<file path="src/rtl/mem_access_pkg.sv">
// rtl/mem_access_pkg.sv - size codes, FSM encoding and legality helper for the MEM-stage access unit
package mem_access_pkg;

    localparam logic [2:0] SZ_B  = 3'b000;
    localparam logic [2:0] SZ_H  = 3'b001;
    localparam logic [2:0] SZ_W  = 3'b010;
    localparam logic [2:0] SZ_BU = 3'b100;
    localparam logic [2:0] SZ_HU = 3'b101;

    localparam logic [1:0] S_IDLE = 2'd0;
    localparam logic [1:0] S_REQ  = 2'd1;
    localparam logic [1:0] S_WAIT = 2'd2;
    localparam logic [1:0] S_DONE = 2'd3;

    localparam int TIMEOUT_CYCLES_DEFAULT = 255;
    localparam int CNT_W_DEFAULT          = 8;

    // Access attributes kept after IDLE; the pipeline inputs are not looked at again.
    typedef struct packed {
        logic       we;
        logic [2:0] size;
        logic [1:0] offset;
    } acc_ctl_t;

    function automatic logic access_legal(input logic is_store,
                                          input logic [2:0] size,
                                          input logic [1:0] offset);
        logic ok;
        case (size)
            SZ_B, SZ_BU: ok = 1'b1;
            SZ_H, SZ_HU: ok = ~offset[0];
            SZ_W:        ok = (offset == 2'b00);
            default:     ok = 1'b0;
        endcase
        // Unsigned variants only make sense for loads.
        if (is_store && size[2]) begin
            ok = 1'b0;
        end
        return ok;
    endfunction

endpackage

</file>
<file path="src/rtl/mem_access_unit_if.sv">
// rtl/mem_access_unit_if.sv - data-memory request/response bus between the access unit and memory
interface mem_access_unit_if;

    logic        MEM_REQ;
    logic        MEM_WE;
    logic [31:0] MEM_ADDR;
    logic [3:0]  MEM_WSTRB;
    logic [31:0] MEM_WDATA;
    logic        MEM_GNT;
    logic        MEM_RVALID;
    logic [31:0] MEM_RDATA;

    modport master (
        output MEM_REQ,
        output MEM_WE,
        output MEM_ADDR,
        output MEM_WSTRB,
        output MEM_WDATA,
        input  MEM_GNT,
        input  MEM_RVALID,
        input  MEM_RDATA
    );

    modport slave (
        input  MEM_REQ,
        input  MEM_WE,
        input  MEM_ADDR,
        input  MEM_WSTRB,
        input  MEM_WDATA,
        output MEM_GNT,
        output MEM_RVALID,
        output MEM_RDATA
    );

endinterface

</file>
<file path="src/rtl/mem_access_unit_load_align.sv">
// rtl/mem_access_unit_load_align.sv - selects the addressed byte/half lane of read data and extends it
module load_align
    import mem_access_pkg::*;
(
    input  logic [31:0] rdata_i,
    input  logic [1:0]  offset_i,
    input  logic [2:0]  size_i,
    output logic [31:0] result_o
);

    logic [7:0]  byte_lane;
    logic [15:0] half_lane;

    always_comb begin
        case (offset_i)
            2'd0:    byte_lane = rdata_i[7:0];
            2'd1:    byte_lane = rdata_i[15:8];
            2'd2:    byte_lane = rdata_i[23:16];
            default: byte_lane = rdata_i[31:24];
        endcase
        // Halves are always aligned, so only offset bit 1 picks the lane.
        half_lane = offset_i[1] ? rdata_i[31:16] : rdata_i[15:0];

        case (size_i)
            SZ_B:    result_o = {{24{byte_lane[7]}}, byte_lane};
            SZ_BU:   result_o = {24'd0, byte_lane};
            SZ_H:    result_o = {{16{half_lane[15]}}, half_lane};
            SZ_HU:   result_o = {16'd0, half_lane};
            default: result_o = rdata_i;
        endcase
    end

endmodule

</file>
<file path="src/rtl/mem_access_unit.sv">
// rtl/mem_access_unit.sv - MEM-stage unit turning EX/MEM access requests into handshaked bus cycles
module mem_access_unit
    import mem_access_pkg::*;
#(
    parameter int TIMEOUT_CYCLES = TIMEOUT_CYCLES_DEFAULT,
    parameter int CNT_W          = CNT_W_DEFAULT
) (
    input  logic                CLK,
    input  logic                RST_N,
    input  logic                IN_DATAMEMSEL,
    input  logic [3:0]          IN_READ_WRITE,
    input  logic [31:0]         IN_ADDR,
    input  logic [31:0]         IN_STORE_DATA,
    mem_access_unit_if.master   bus,
    output logic [31:0]         OUT_LOAD_DATA,
    output logic                OUT_LOAD_VALID,
    output logic                OUT_STALL,
    output logic                OUT_MISALIGNED,
    output logic                OUT_BUS_ERR
);

    localparam logic [CNT_W-1:0] CNT_LAST = CNT_W'(TIMEOUT_CYCLES - 1);

    logic [1:0]       state_q, state_d;
    logic [CNT_W-1:0] cnt_q, cnt_d;
    acc_ctl_t         ctl_q, ctl_d;
    logic             req_q, req_d;
    logic [31:0]      addr_q, addr_d;
    logic [3:0]       wstrb_q, wstrb_d;
    logic [31:0]      wdata_q, wdata_d;
    logic [31:0]      ldata_q, ldata_d;
    logic             lvalid_q, lvalid_d;
    logic             berr_q, berr_d;

    logic             in_store;
    logic [2:0]       in_size;
    logic             in_legal;
    logic             acc_ok;
    logic [3:0]       st_strb;
    logic [31:0]      st_wdata;
    logic [31:0]      aligned_rdata;
    logic             timeout_hit;

    assign in_store    = IN_READ_WRITE[3];
    assign in_size     = IN_READ_WRITE[2:0];
    assign in_legal    = access_legal(in_store, in_size, IN_ADDR[1:0]);
    assign acc_ok      = IN_DATAMEMSEL & in_legal;
    assign timeout_hit = (cnt_q >= CNT_LAST);

    // Lane replication lets memory take the write data straight off the strobed lanes.
    always_comb begin
        case (in_size[1:0])
            2'b00: begin
                st_strb  = 4'b0001 << IN_ADDR[1:0];
                st_wdata = {4{IN_STORE_DATA[7:0]}};
            end
            2'b01: begin
                st_strb  = 4'b0011 << IN_ADDR[1:0];
                st_wdata = {2{IN_STORE_DATA[15:0]}};
            end
            default: begin
                st_strb  = 4'b1111;
                st_wdata = IN_STORE_DATA;
            end
        endcase
    end

    load_align u_load_align (
        .rdata_i  (bus.MEM_RDATA),
        .offset_i (ctl_q.offset),
        .size_i   (ctl_q.size),
        .result_o (aligned_rdata)
    );

    always_comb begin
        state_d  = state_q;
        cnt_d    = cnt_q;
        ctl_d    = ctl_q;
        req_d    = req_q;
        addr_d   = addr_q;
        wstrb_d  = wstrb_q;
        wdata_d  = wdata_q;
        ldata_d  = ldata_q;
        lvalid_d = 1'b0;
        berr_d   = 1'b0;

        case (state_q)
            S_IDLE: begin
                if (acc_ok) begin
                    state_d      = S_REQ;
                    cnt_d        = '0;
                    ctl_d.we     = in_store;
                    ctl_d.size   = in_size;
                    ctl_d.offset = IN_ADDR[1:0];
                    req_d        = 1'b1;
                    addr_d       = {IN_ADDR[31:2], 2'b00};
                    wstrb_d      = st_strb;
                    wdata_d      = st_wdata;
                end
            end
            S_REQ: begin
                cnt_d = cnt_q + 1'b1;
                // A grant on the last budget cycle still wins over the timeout.
                if (bus.MEM_GNT) begin
                    req_d   = 1'b0;
                    state_d = ctl_q.we ? S_DONE : S_WAIT;
                end else if (timeout_hit) begin
                    req_d   = 1'b0;
                    state_d = S_DONE;
                    berr_d  = 1'b1;
                    ldata_d = '0;
                end
            end
            S_WAIT: begin
                cnt_d = cnt_q + 1'b1;
                if (bus.MEM_RVALID) begin
                    state_d  = S_DONE;
                    ldata_d  = aligned_rdata;
                    lvalid_d = 1'b1;
                end else if (timeout_hit) begin
                    state_d = S_DONE;
                    berr_d  = 1'b1;
                    ldata_d = '0;
                end
            end
            default: begin
                state_d = S_IDLE;
            end
        endcase
    end

    always_ff @(posedge CLK or negedge RST_N) begin
        if (!RST_N) begin
            state_q  <= S_IDLE;
            cnt_q    <= '0;
            ctl_q    <= '0;
            req_q    <= 1'b0;
            addr_q   <= '0;
            wstrb_q  <= '0;
            wdata_q  <= '0;
            ldata_q  <= '0;
            lvalid_q <= 1'b0;
            berr_q   <= 1'b0;
        end else begin
            state_q  <= state_d;
            cnt_q    <= cnt_d;
            ctl_q    <= ctl_d;
            req_q    <= req_d;
            addr_q   <= addr_d;
            wstrb_q  <= wstrb_d;
            wdata_q  <= wdata_d;
            ldata_q  <= ldata_d;
            lvalid_q <= lvalid_d;
            berr_q   <= berr_d;
        end
    end

    assign bus.MEM_REQ    = req_q;
    assign bus.MEM_WE     = ctl_q.we;
    assign bus.MEM_ADDR   = addr_q;
    assign bus.MEM_WSTRB  = wstrb_q;
    assign bus.MEM_WDATA  = wdata_q;

    assign OUT_LOAD_DATA  = ldata_q;
    assign OUT_LOAD_VALID = lvalid_q;
    assign OUT_BUS_ERR    = berr_q;
    assign OUT_STALL      = ((state_q == S_IDLE) && acc_ok) || (state_q == S_REQ) || (state_q == S_WAIT);
    assign OUT_MISALIGNED = (state_q == S_IDLE) && IN_DATAMEMSEL && !in_legal;

endmodule

</file>
<file path="src/flat_wrapper.sv">
// flat-port wrapper written by rule: the top's interface ports become plain ports
module mem_access_unit_flat import mem_access_pkg::*;
#(
    parameter int TIMEOUT_CYCLES = TIMEOUT_CYCLES_DEFAULT,
    parameter int CNT_W          = CNT_W_DEFAULT
)
  (CLK, RST_N, IN_DATAMEMSEL, IN_READ_WRITE, IN_ADDR, IN_STORE_DATA, OUT_LOAD_DATA, OUT_LOAD_VALID, OUT_STALL, OUT_MISALIGNED, OUT_BUS_ERR, bus_MEM_REQ, bus_MEM_WE, bus_MEM_ADDR, bus_MEM_WSTRB, bus_MEM_WDATA, bus_MEM_GNT, bus_MEM_RVALID, bus_MEM_RDATA);
  mem_access_unit_if bus_i ();
  input  logic CLK;
  input  logic RST_N;
  input  logic IN_DATAMEMSEL;
  input  logic [3:0] IN_READ_WRITE;
  input  logic [31:0] IN_ADDR;
  input  logic [31:0] IN_STORE_DATA;
  output logic [31:0] OUT_LOAD_DATA;
  output logic OUT_LOAD_VALID;
  output logic OUT_STALL;
  output logic OUT_MISALIGNED;
  output logic OUT_BUS_ERR;
  output wire logic [$bits(bus_i.MEM_REQ)-1:0] bus_MEM_REQ;
  output wire logic [$bits(bus_i.MEM_WE)-1:0] bus_MEM_WE;
  output wire logic [$bits(bus_i.MEM_ADDR)-1:0] bus_MEM_ADDR;
  output wire logic [$bits(bus_i.MEM_WSTRB)-1:0] bus_MEM_WSTRB;
  output wire logic [$bits(bus_i.MEM_WDATA)-1:0] bus_MEM_WDATA;
  input wire logic [$bits(bus_i.MEM_GNT)-1:0] bus_MEM_GNT;
  input wire logic [$bits(bus_i.MEM_RVALID)-1:0] bus_MEM_RVALID;
  input wire logic [$bits(bus_i.MEM_RDATA)-1:0] bus_MEM_RDATA;
  assign bus_MEM_REQ = bus_i.MEM_REQ;
  assign bus_MEM_WE = bus_i.MEM_WE;
  assign bus_MEM_ADDR = bus_i.MEM_ADDR;
  assign bus_MEM_WSTRB = bus_i.MEM_WSTRB;
  assign bus_MEM_WDATA = bus_i.MEM_WDATA;
  assign bus_i.MEM_GNT = bus_MEM_GNT;
  assign bus_i.MEM_RVALID = bus_MEM_RVALID;
  assign bus_i.MEM_RDATA = bus_MEM_RDATA;
  mem_access_unit #(.TIMEOUT_CYCLES(TIMEOUT_CYCLES), .CNT_W(CNT_W)) u_core (.CLK(CLK), .RST_N(RST_N), .IN_DATAMEMSEL(IN_DATAMEMSEL), .IN_READ_WRITE(IN_READ_WRITE), .IN_ADDR(IN_ADDR), .IN_STORE_DATA(IN_STORE_DATA), .bus(bus_i), .OUT_LOAD_DATA(OUT_LOAD_DATA), .OUT_LOAD_VALID(OUT_LOAD_VALID), .OUT_STALL(OUT_STALL), .OUT_MISALIGNED(OUT_MISALIGNED), .OUT_BUS_ERR(OUT_BUS_ERR));
endmodule
</file>
<file path="config.mk">
export PLATFORM = ihp-sg13g2
export DESIGN_NAME = mem_access_unit_flat
export DESIGN_NICKNAME = d
export VERILOG_FILES = /design/src/rtl/mem_access_pkg.sv /design/src/rtl/mem_access_unit_if.sv /design/src/rtl/mem_access_unit_load_align.sv /design/src/rtl/mem_access_unit.sv /design/src/flat_wrapper.sv
export SDC_FILE = /design/constraint.sdc
export NUM_CORES = 1
export LEC_CHECK = 0
export CORE_UTILIZATION = 62
export DETAILED_ROUTE_END_ITERATION = 12
export DONT_BUFFER_PORTS = 1
export GPL_TIMING_DRIVEN = 0
export PLACE_DENSITY_LB_ADDON = 0.3
export SYNTH_ARGS = -nofsm -noshare
export SYNTH_HDL_FRONTEND = slang
export SYNTH_HIERARCHICAL = 1
export SYNTH_SLANG_ARGS = --single-unit
</file>
<file path="constraint.sdc">
create_clock -name CLK -period 1.7 [get_ports CLK]
set_input_delay 0.425 -clock CLK [delete_from_list [all_inputs] [get_ports CLK]]
set_output_delay 0.425 -clock CLK [all_outputs]
set_load 0.01 [all_outputs]
</file>
==> impl_metrics.json, run 1 <==
{
  "io_pins": 211,
  "clock_sinks": 117,
  "leakagePower_nw": 431.1,
  "dominantRegCellSynth": "dfrbpq_1",
  "ys_seq_area_share_pct": 51.15,
  "wl_per_cell_um": 36.62,
  "cpPeakStageDelay_ns": 0.18,
  "drv_fanout": 1,
  "yosysMostFrequentCell": "dfrbpq_1",
  "dp_slack_ns": -0.8417,
  "fp.dieW_um": 169.5,
  "nNetsFinal": 742,
  "rows": 35,
  "cp-start-kind": "flop",
  "skew_ns": 0.01767,
  "rsz0062_at_grt": "false",
  "syn-instance-count": 554,
  "clk_path_buf_depth": 3,
  "hold_ws_ns": 0.1171,
  "synth_compound_area_share_pct": 11.78,
  "coreArea_um2": 17720,
  "finalCriticalPeriod_ns": 1.604,
  "cp_data_arrival_time_ns": 1.18,
  "cap_viol_max_count": 0,
  "worst_pin_slew_ns": 0.2665,
  "worstPathRequired_ns": 1.27,
  "fin_util_pct": 69.97,
  "period_share_pct": 94.36,
  "dp.cells": 586,
  "synth.largest_area_cell": "dfrbpq_1",
  "overflow": 0,
  "drc": 0,
  "grt_antenna_before_repair": 0,
  "p_int_mw": 8.411,
  "status": "complete, but fails checks",
  "synth.top_cell.area_share_pct": 51.15,
  "grt_max_degree": 118,
  "cts_tree": "built",
  "area_growth_pct": 10.62,
  "min_path_type": "input pin to async pin",
  "vias": 4474,
  "slew_headroom_pct": 89.37,
  "dieHeight_um": 169.5,
  "die_area_um2": 28710,
  "cp_cell_sequence": "buf_4 -> or2_1 -> o21ai_1 -> buf_2 -> nor2_2",
  "drt_pass1_iterations": 5,
  "synthMuxAreaShare_pct": 15.53,
  "grt_pass1_wl_um": 35530,
  "taps": 0,
  "cpMaxStageDelayCell": "dfrbpq_1",
  "powerDensity_nw_per_um2": 915.0,
  "post-dp-hpwl_um": 18030,
  "gp_congestion": 0.6031,
  "ys_ff_latch": 117,
  "syn_area_per_cell_um2": 20.23,
  "synthXorXnorAreaFrac_pct": 0.2590,
  "drive_gt1_share_pct": 18.58,
  "clkTransAtPathRegs_ns": 0.03,
  "cp_num_buf_inv": 2,
  "power_mw": 11.34,
  "hold_viol_final": 0,
  "critical_path.top_delay_family": "simple AND/OR/NAND/NOR gates",
  "clkPwrFrac_pct": 20.1,
  "drt.antenna.violating_nets": 0,
  "grt.total_usage_pct": 11.03,
  "seqPwrFrac_pct": 56.2,
  "critical_path_class": "flop to output port",
  "clkLatencyLatePin_ns": 0.42,
  "cts_setup_buffers": 0,
  "drt-initial-drc-count": 294,
  "fin_ws_ns": 0.09593,
  "violations": "max-fanout violations",
  "start_util_pct": 63.26,
  "fmax_mhz": 623.4,
  "synthSimpleGateAreaFrac_pct": 12.92,
  "final-setup-viol-count": 0,
  "ys_types": 36,
  "pwr-share-comb_pct": 23.7,
  "irDropWorstVdd_mv": 10.38,
  "n_antenna_cell": 0,
  "drt_wl_total_um": 23660,
  "synth_comb_area_leader": "multiplexers",
  "io_buffer_count": 0,
  "p_switching_mw": 2.932,
  "slew_viol_final": 0,
  "yosys-top-cells-area": "dfrbpq_1, mux2_1, a21o_1",
  "grt_pass1_vias": 4625,
  "fin_cells": 646,
  "root_buffer": "buf_4",
  "htreeDepth": 5,
  "vias_per_cell": 6.926,
  "power_switching_share_pct": 25.85,
  "cts_buffers": 49,
  "endpoint_kind": "output port",
  "cp_max_fo": 7,
  "yosysWarnings": 5,
  "synth_commonest_cells": "dfrbpq_1, mux2_1, a21o_1",
  "syn_area_um2": 11210
}
==> worst paths after layout <==
path                                   start                       end  slack (ns)  depth (start not counted)
setup / recovery           u_core/state_q[0]                 OUT_STALL         0.1                          5
hold / removal                         RST_N   u_core/bus.MEM_ADDR[11]        0.12                          0
setup reg to reg             u_core/ctl_q[1]  u_core/OUT_LOAD_DATA[26]        0.12                         12
hold reg to reg              u_core/cnt_q[6]           u_core/cnt_q[6]        0.33                          2
max in group asynchronous              RST_N   u_core/bus.MEM_WDATA[5]        1.52                          0
min in group CLK            IN_STORE_DATA[4]   u_core/bus.MEM_WDATA[4]        0.14                          1
==> metal layers <==
metal / share of wire (%) / global-route usage, % / routed length, um / vias up
Metal3: 45 / 17.41 / 10730 / 163
Metal1: - / - / - / 2190
Metal4: 4.2 / 0.6368 / 1005 / 4
Metal2: 50 / 27.21 / 11900 / 2117
Metal5: 0.085 / 0 / 20 / -
==> stage by stage <==
stage	TNS [ns]	area [um^2]
detailed placement	-45.95	11440
global placement	0	11210
CTS	0	12380
global route	0	12400
floorplan	0	11210
finish	0	12400
==> state kept, by name (all words and copies together), names as in the netlist <==
register / count
u_core/bus.MEM_WSTRB: 4
u_core/ctl_q: 5
u_core/OUT_BUS_ERR: 1
u_core/cnt_q: 8
u_core/bus.MEM_WE: 1
u_core/OUT_LOAD_DATA: 32
u_core/state_q: 2
u_core/bus.MEM_WDATA: 32
u_core/OUT_LOAD_VALID: 1
u_core/bus.MEM_REQ: 1
u_core/bus.MEM_ADDR: 30
==> final cells by class <==
| class | count | area, um^2 |
|---|---|---|
| sequential | 117 | 5734 |
| fill | 777 | 5320 |
| multi-input combinational | 383 | 4538 |
| buffer | 42 | 865.5 |
| clock buffer | 49 | 856.4 |
| timing repair buffer | 31 | 257.6 |
| inverter | 11 | 72.58 |
| clock inverter | 11 | 59.88 |
| tie | 2 | 14.52 |
==> power groups by stage <==
stage | logic, mW | registers (mW) | clock network (mW)
5_1_grt | 2.91 | 6.51 | 2.45
3_5_place_dp | 2.63 | 6.43 | 0
2_1_floorplan | 2.14 | 6.10 | 0
3_3_place_gp | 2.42 | 6.42 | 0
6_report | 2.68 | 6.38 | 2.28
4_1_cts | 2.64 | 6.42 | 2.29
==> worst reg2reg max path, stage delays in order (launching register included) <==
cell and delay [ns]:
dfrbpq_2 0.22, buf_16 0.08, buf_4 0.12, inv_8 0.03, buf_2 0.12, mux2_1 0.17
nand3b_1 0.12, buf_4 0.13, buf_8 0.09, buf_2 0.12, o21ai_1 0.08, and2_1 0.12
a21o_1 0.07
==> cells in the final DEF (no fill, tap or decap), types with 19 or more instances in the layout <==
master	instances
buf_2	21
dfrbpq_1	116
mux2_1	86
buf_8	25
and2_1	36
buf_1	25
inv_1	21
buf_4	41
nand2_1	28
a21o_1	41
nor2_1	26
o21ai_1	40
a22oi_1	24
nor2b_1	19
==> kinds of logic after synthesis <==
family	after synthesis
simple gates	164
compound gates	122
flops	117
mux	95
buf+inv	53
xor+xnor	2
other cells	1
==> timing repair <==
| item | in CTS | in global routing |
|---|---|---|
| pin swaps | 0 | 2 |
| endpoints found under the setup margin | 76 | 44 |
| hold buffers | 0 | 0 |
| gates resized for setup | 9 | 8 |
Power figures use the tool's default switching activity.
==> run 2: changes to the inputs <==
--- a/config.mk
+++ b/config.mk
@@ -5,7 +5,8 @@
 export SDC_FILE = /design/constraint.sdc
 export NUM_CORES = 1
 export LEC_CHECK = 0
-export CORE_UTILIZATION = 62
+export CORE_UTILIZATION = 56
+export CTS_CLUSTER_SIZE = 7
 export DETAILED_ROUTE_END_ITERATION = 12
 export DONT_BUFFER_PORTS = 1
 export GPL_TIMING_DRIVEN = 0
==> constraint.sdc (replaced) <==
create_clock -name CLK -period 1.4 [get_ports CLK]
set_input_delay 0.35 -clock CLK [delete_from_list [all_inputs] [get_ports CLK]]
set_output_delay 0.35 -clock CLK [all_outputs]
set_load 0.01 [all_outputs]
==> impl_metrics.json, run 2 (synthesis gave the netlist of run 1 again) <==
{
  "start_util_pct": 56.78,
  "p_switching_mw": 3.860,
  "gp_congestion": 0.5834,
  "vias": 4501,
  "fin_cells": 655,
  "cpMaxStageDelayCell": "nor2_2",
  "metal2_length_um": 11670,
  "drc": 0,
  "rows": 37,
  "critical_path_class": "input pin to output port",
  "clkLatencyLatePin_ns": 0.37,
  "endpoint_kind": "output port",
  "rrSetupSlack_ns": 0.07,
  "final_cell_area_um2": 13180,
  "overflow": 0,
  "fp.dieW_um": 176.5,
  "violations": "max-fanout violations",
  "cts_buffers": 49,
  "dieHeight_um": 176.5,
  "cp-start-kind": "input pin",
  "cp_num_buf_inv": 3,
  "n_antenna_cell": 0,
  "die_area_um2": 31140,
  "wl_per_cell_um": 36.87,
  "slew_headroom_pct": 88.85,
  "area_growth_pct": 17.63,
  "cp_data_arrival_time_ns": 1.01,
  "place_area_um2": 11440,
  "drt.antenna.violating_nets": 0,
  "critical_path.top_delay_family": "buffers and inverters",
  "worst_pin_slew_ns": 0.2796,
  "drt_wl_total_um": 24150,
  "slew_viol_final": 0,
  "vias_per_cell": 6.872,
  "dp.cells": 586,
  "status": "complete, but fails checks",
  "final-setup-viol-count": 0,
  "cpPeakStageDelay_ns": 0.18,
  "post-dp-hpwl_um": 18370,
  "root_buffer": "buf_8",
  "grt_antenna_before_repair": 0,
  "final_cell_mix": "dfrbpq_1, mux2_1, buf_8, a21o_1, o21ai_1",
  "leakagePower_nw": 532.3,
  "rsz0062_at_grt": "true",
  "rr_worst_depth": 11,
  "coreArea_um2": 19740,
  "cp_num_cells": 6,
  "skew_ns": 0.01770,
  "cap_viol_max_count": 0,
  "power_mw": 15.86,
  "fin_util_pct": 66.80,
  "final_common_cell": "dfrbpq_1",
  "cts_tree": "built",
  "drt_pass1_iterations": 4,
  "seqPwrFrac_pct": 49.1,
  "p_int_mw": 12.00,
  "drive_gt1_share_pct": 20.00,
  "clk_path_buf_depth": 3,
  "grt.total_usage_pct": 10.40,
  "grt_pass1_wl_um": 35880,
  "pwr-share-comb_pct": 20.9,
  "io_buffer_count": 0,
  "htreeDepth": 5,
  "clock_sinks": 117,
  "clkPwrFrac_pct": 29.9,
  "top_layer": "Metal4",
  "hold_ws_ns": 0.09239,
  "cts_hold_buffers": 0,
  "drt-initial-drc-count": 280,
  "cp_cell_sequence": "buf_8 -> buf_4 -> a221oi_1 -> buf_1 -> nor3_2 -> nor2_2",
  "metal4_length_um": 1106,
  "worstPathRequired_ns": 1.05,
  "drv_fanout": 1,
  "fmax_mhz": 733.2,
  "clkTransAtPathRegs_ns": 0.02,
  "powerDensity_nw_per_um2": 1203,
  "metal3WireLength_um": 11380,
  "period_share_pct": 97.42,
  "hold_viol_final": 0,
  "grt_max_degree": 118,
  "taps": 0,
  "finalCriticalPeriod_ns": 1.364,
  "cp_max_fo": 8,
  "io_pins": 211,
  "power_switching_share_pct": 24.34,
  "r2r-end": "u_core/OUT_LOAD_DATA[26]",
  "endpoint": "OUT_STALL",
  "nNetsFinal": 751,
  "grt_pass1_vias": 4649,
  "critPathLaunch": "IN_READ_WRITE[1]",
  "min_path_type": "input pin to async pin",
  "irDropWorstVdd_mv": 16.26,
  "rr_startpoint": "u_core/ctl_q[0]"
}
run 2: changes by cell type in the layout (fill, tap and decap cells not counted), sizes merged:
cell / change
buf: +9
run 2: how the worst min path moves through the flow:
stage | startpoint | endpoint | cells past startpoint
after floorplan | u_core/cnt_q[6] | u_core/cnt_q[6] | 2
after global placement | u_core/cnt_q[6] | u_core/cnt_q[6] | 2
after detailed placement | u_core/ctl_q[4] | u_core/ctl_q[4] | 1
after CTS | IN_ADDR[4] | u_core/bus.MEM_ADDR[4] | 1
after global routing | RST_N | u_core/bus.MEM_ADDR[20] | 0
final | RST_N | u_core/bus.MEM_ADDR[15] | 0
run 2: power groups by stage:
stage / sequential (mW) / clock, mW / combinational (mW)
3_3_place_gp: 7.82 / 0 / 2.94
6_report: 7.79 / 4.75 / 3.32
4_1_cts: 7.83 / 4.79 / 3.28
3_5_place_dp: 7.81 / 0 / 3.19
5_1_grt: 7.96 / 4.99 / 3.61
2_1_floorplan: 7.41 / 0 / 2.60
run 2: what timing repair did:
item                                    in CTS  in global routing
pin swaps                                    4                  4
setup buffers                                7                  5
endpoints found under the hold margin        0                  0
gates resized for setup                     24                 17
endpoints found under the setup margin     101                 84
run 2: layout make-up:
type / instances / area (um^2)
Fill cell: 886 / 6554
Sequential cell: 117 / 5739
Multi-Input combinational cell: 383 / 4560
Clock buffer: 49 / 1504
Buffer: 39 / 827.4
Timing Repair Buffer: 43 / 406.4
Inverter: 11 / 72.58
Clock inverter: 11 / 59.88
Tie cell: 2 / 14.52
run 2: layer usage:
layer | vias to the layer above | track usage [%]
Metal1 | 2216 | -
Metal2 | 2108 | 24.99
Metal3 | 177 | 17.10
Metal4 | 0 | 0.3488
Metal5 | - | 0
run 2: metrics by stage:
step	setup WS, ns	setup TNS, ns
detailed placement	-1.035	-60.22
global route	-0.07234	-0.07234
global placement	-0.03980	-1.465
finish	0.03617	0
floorplan	0.04148	0
CTS	-0.02401	-0.02401
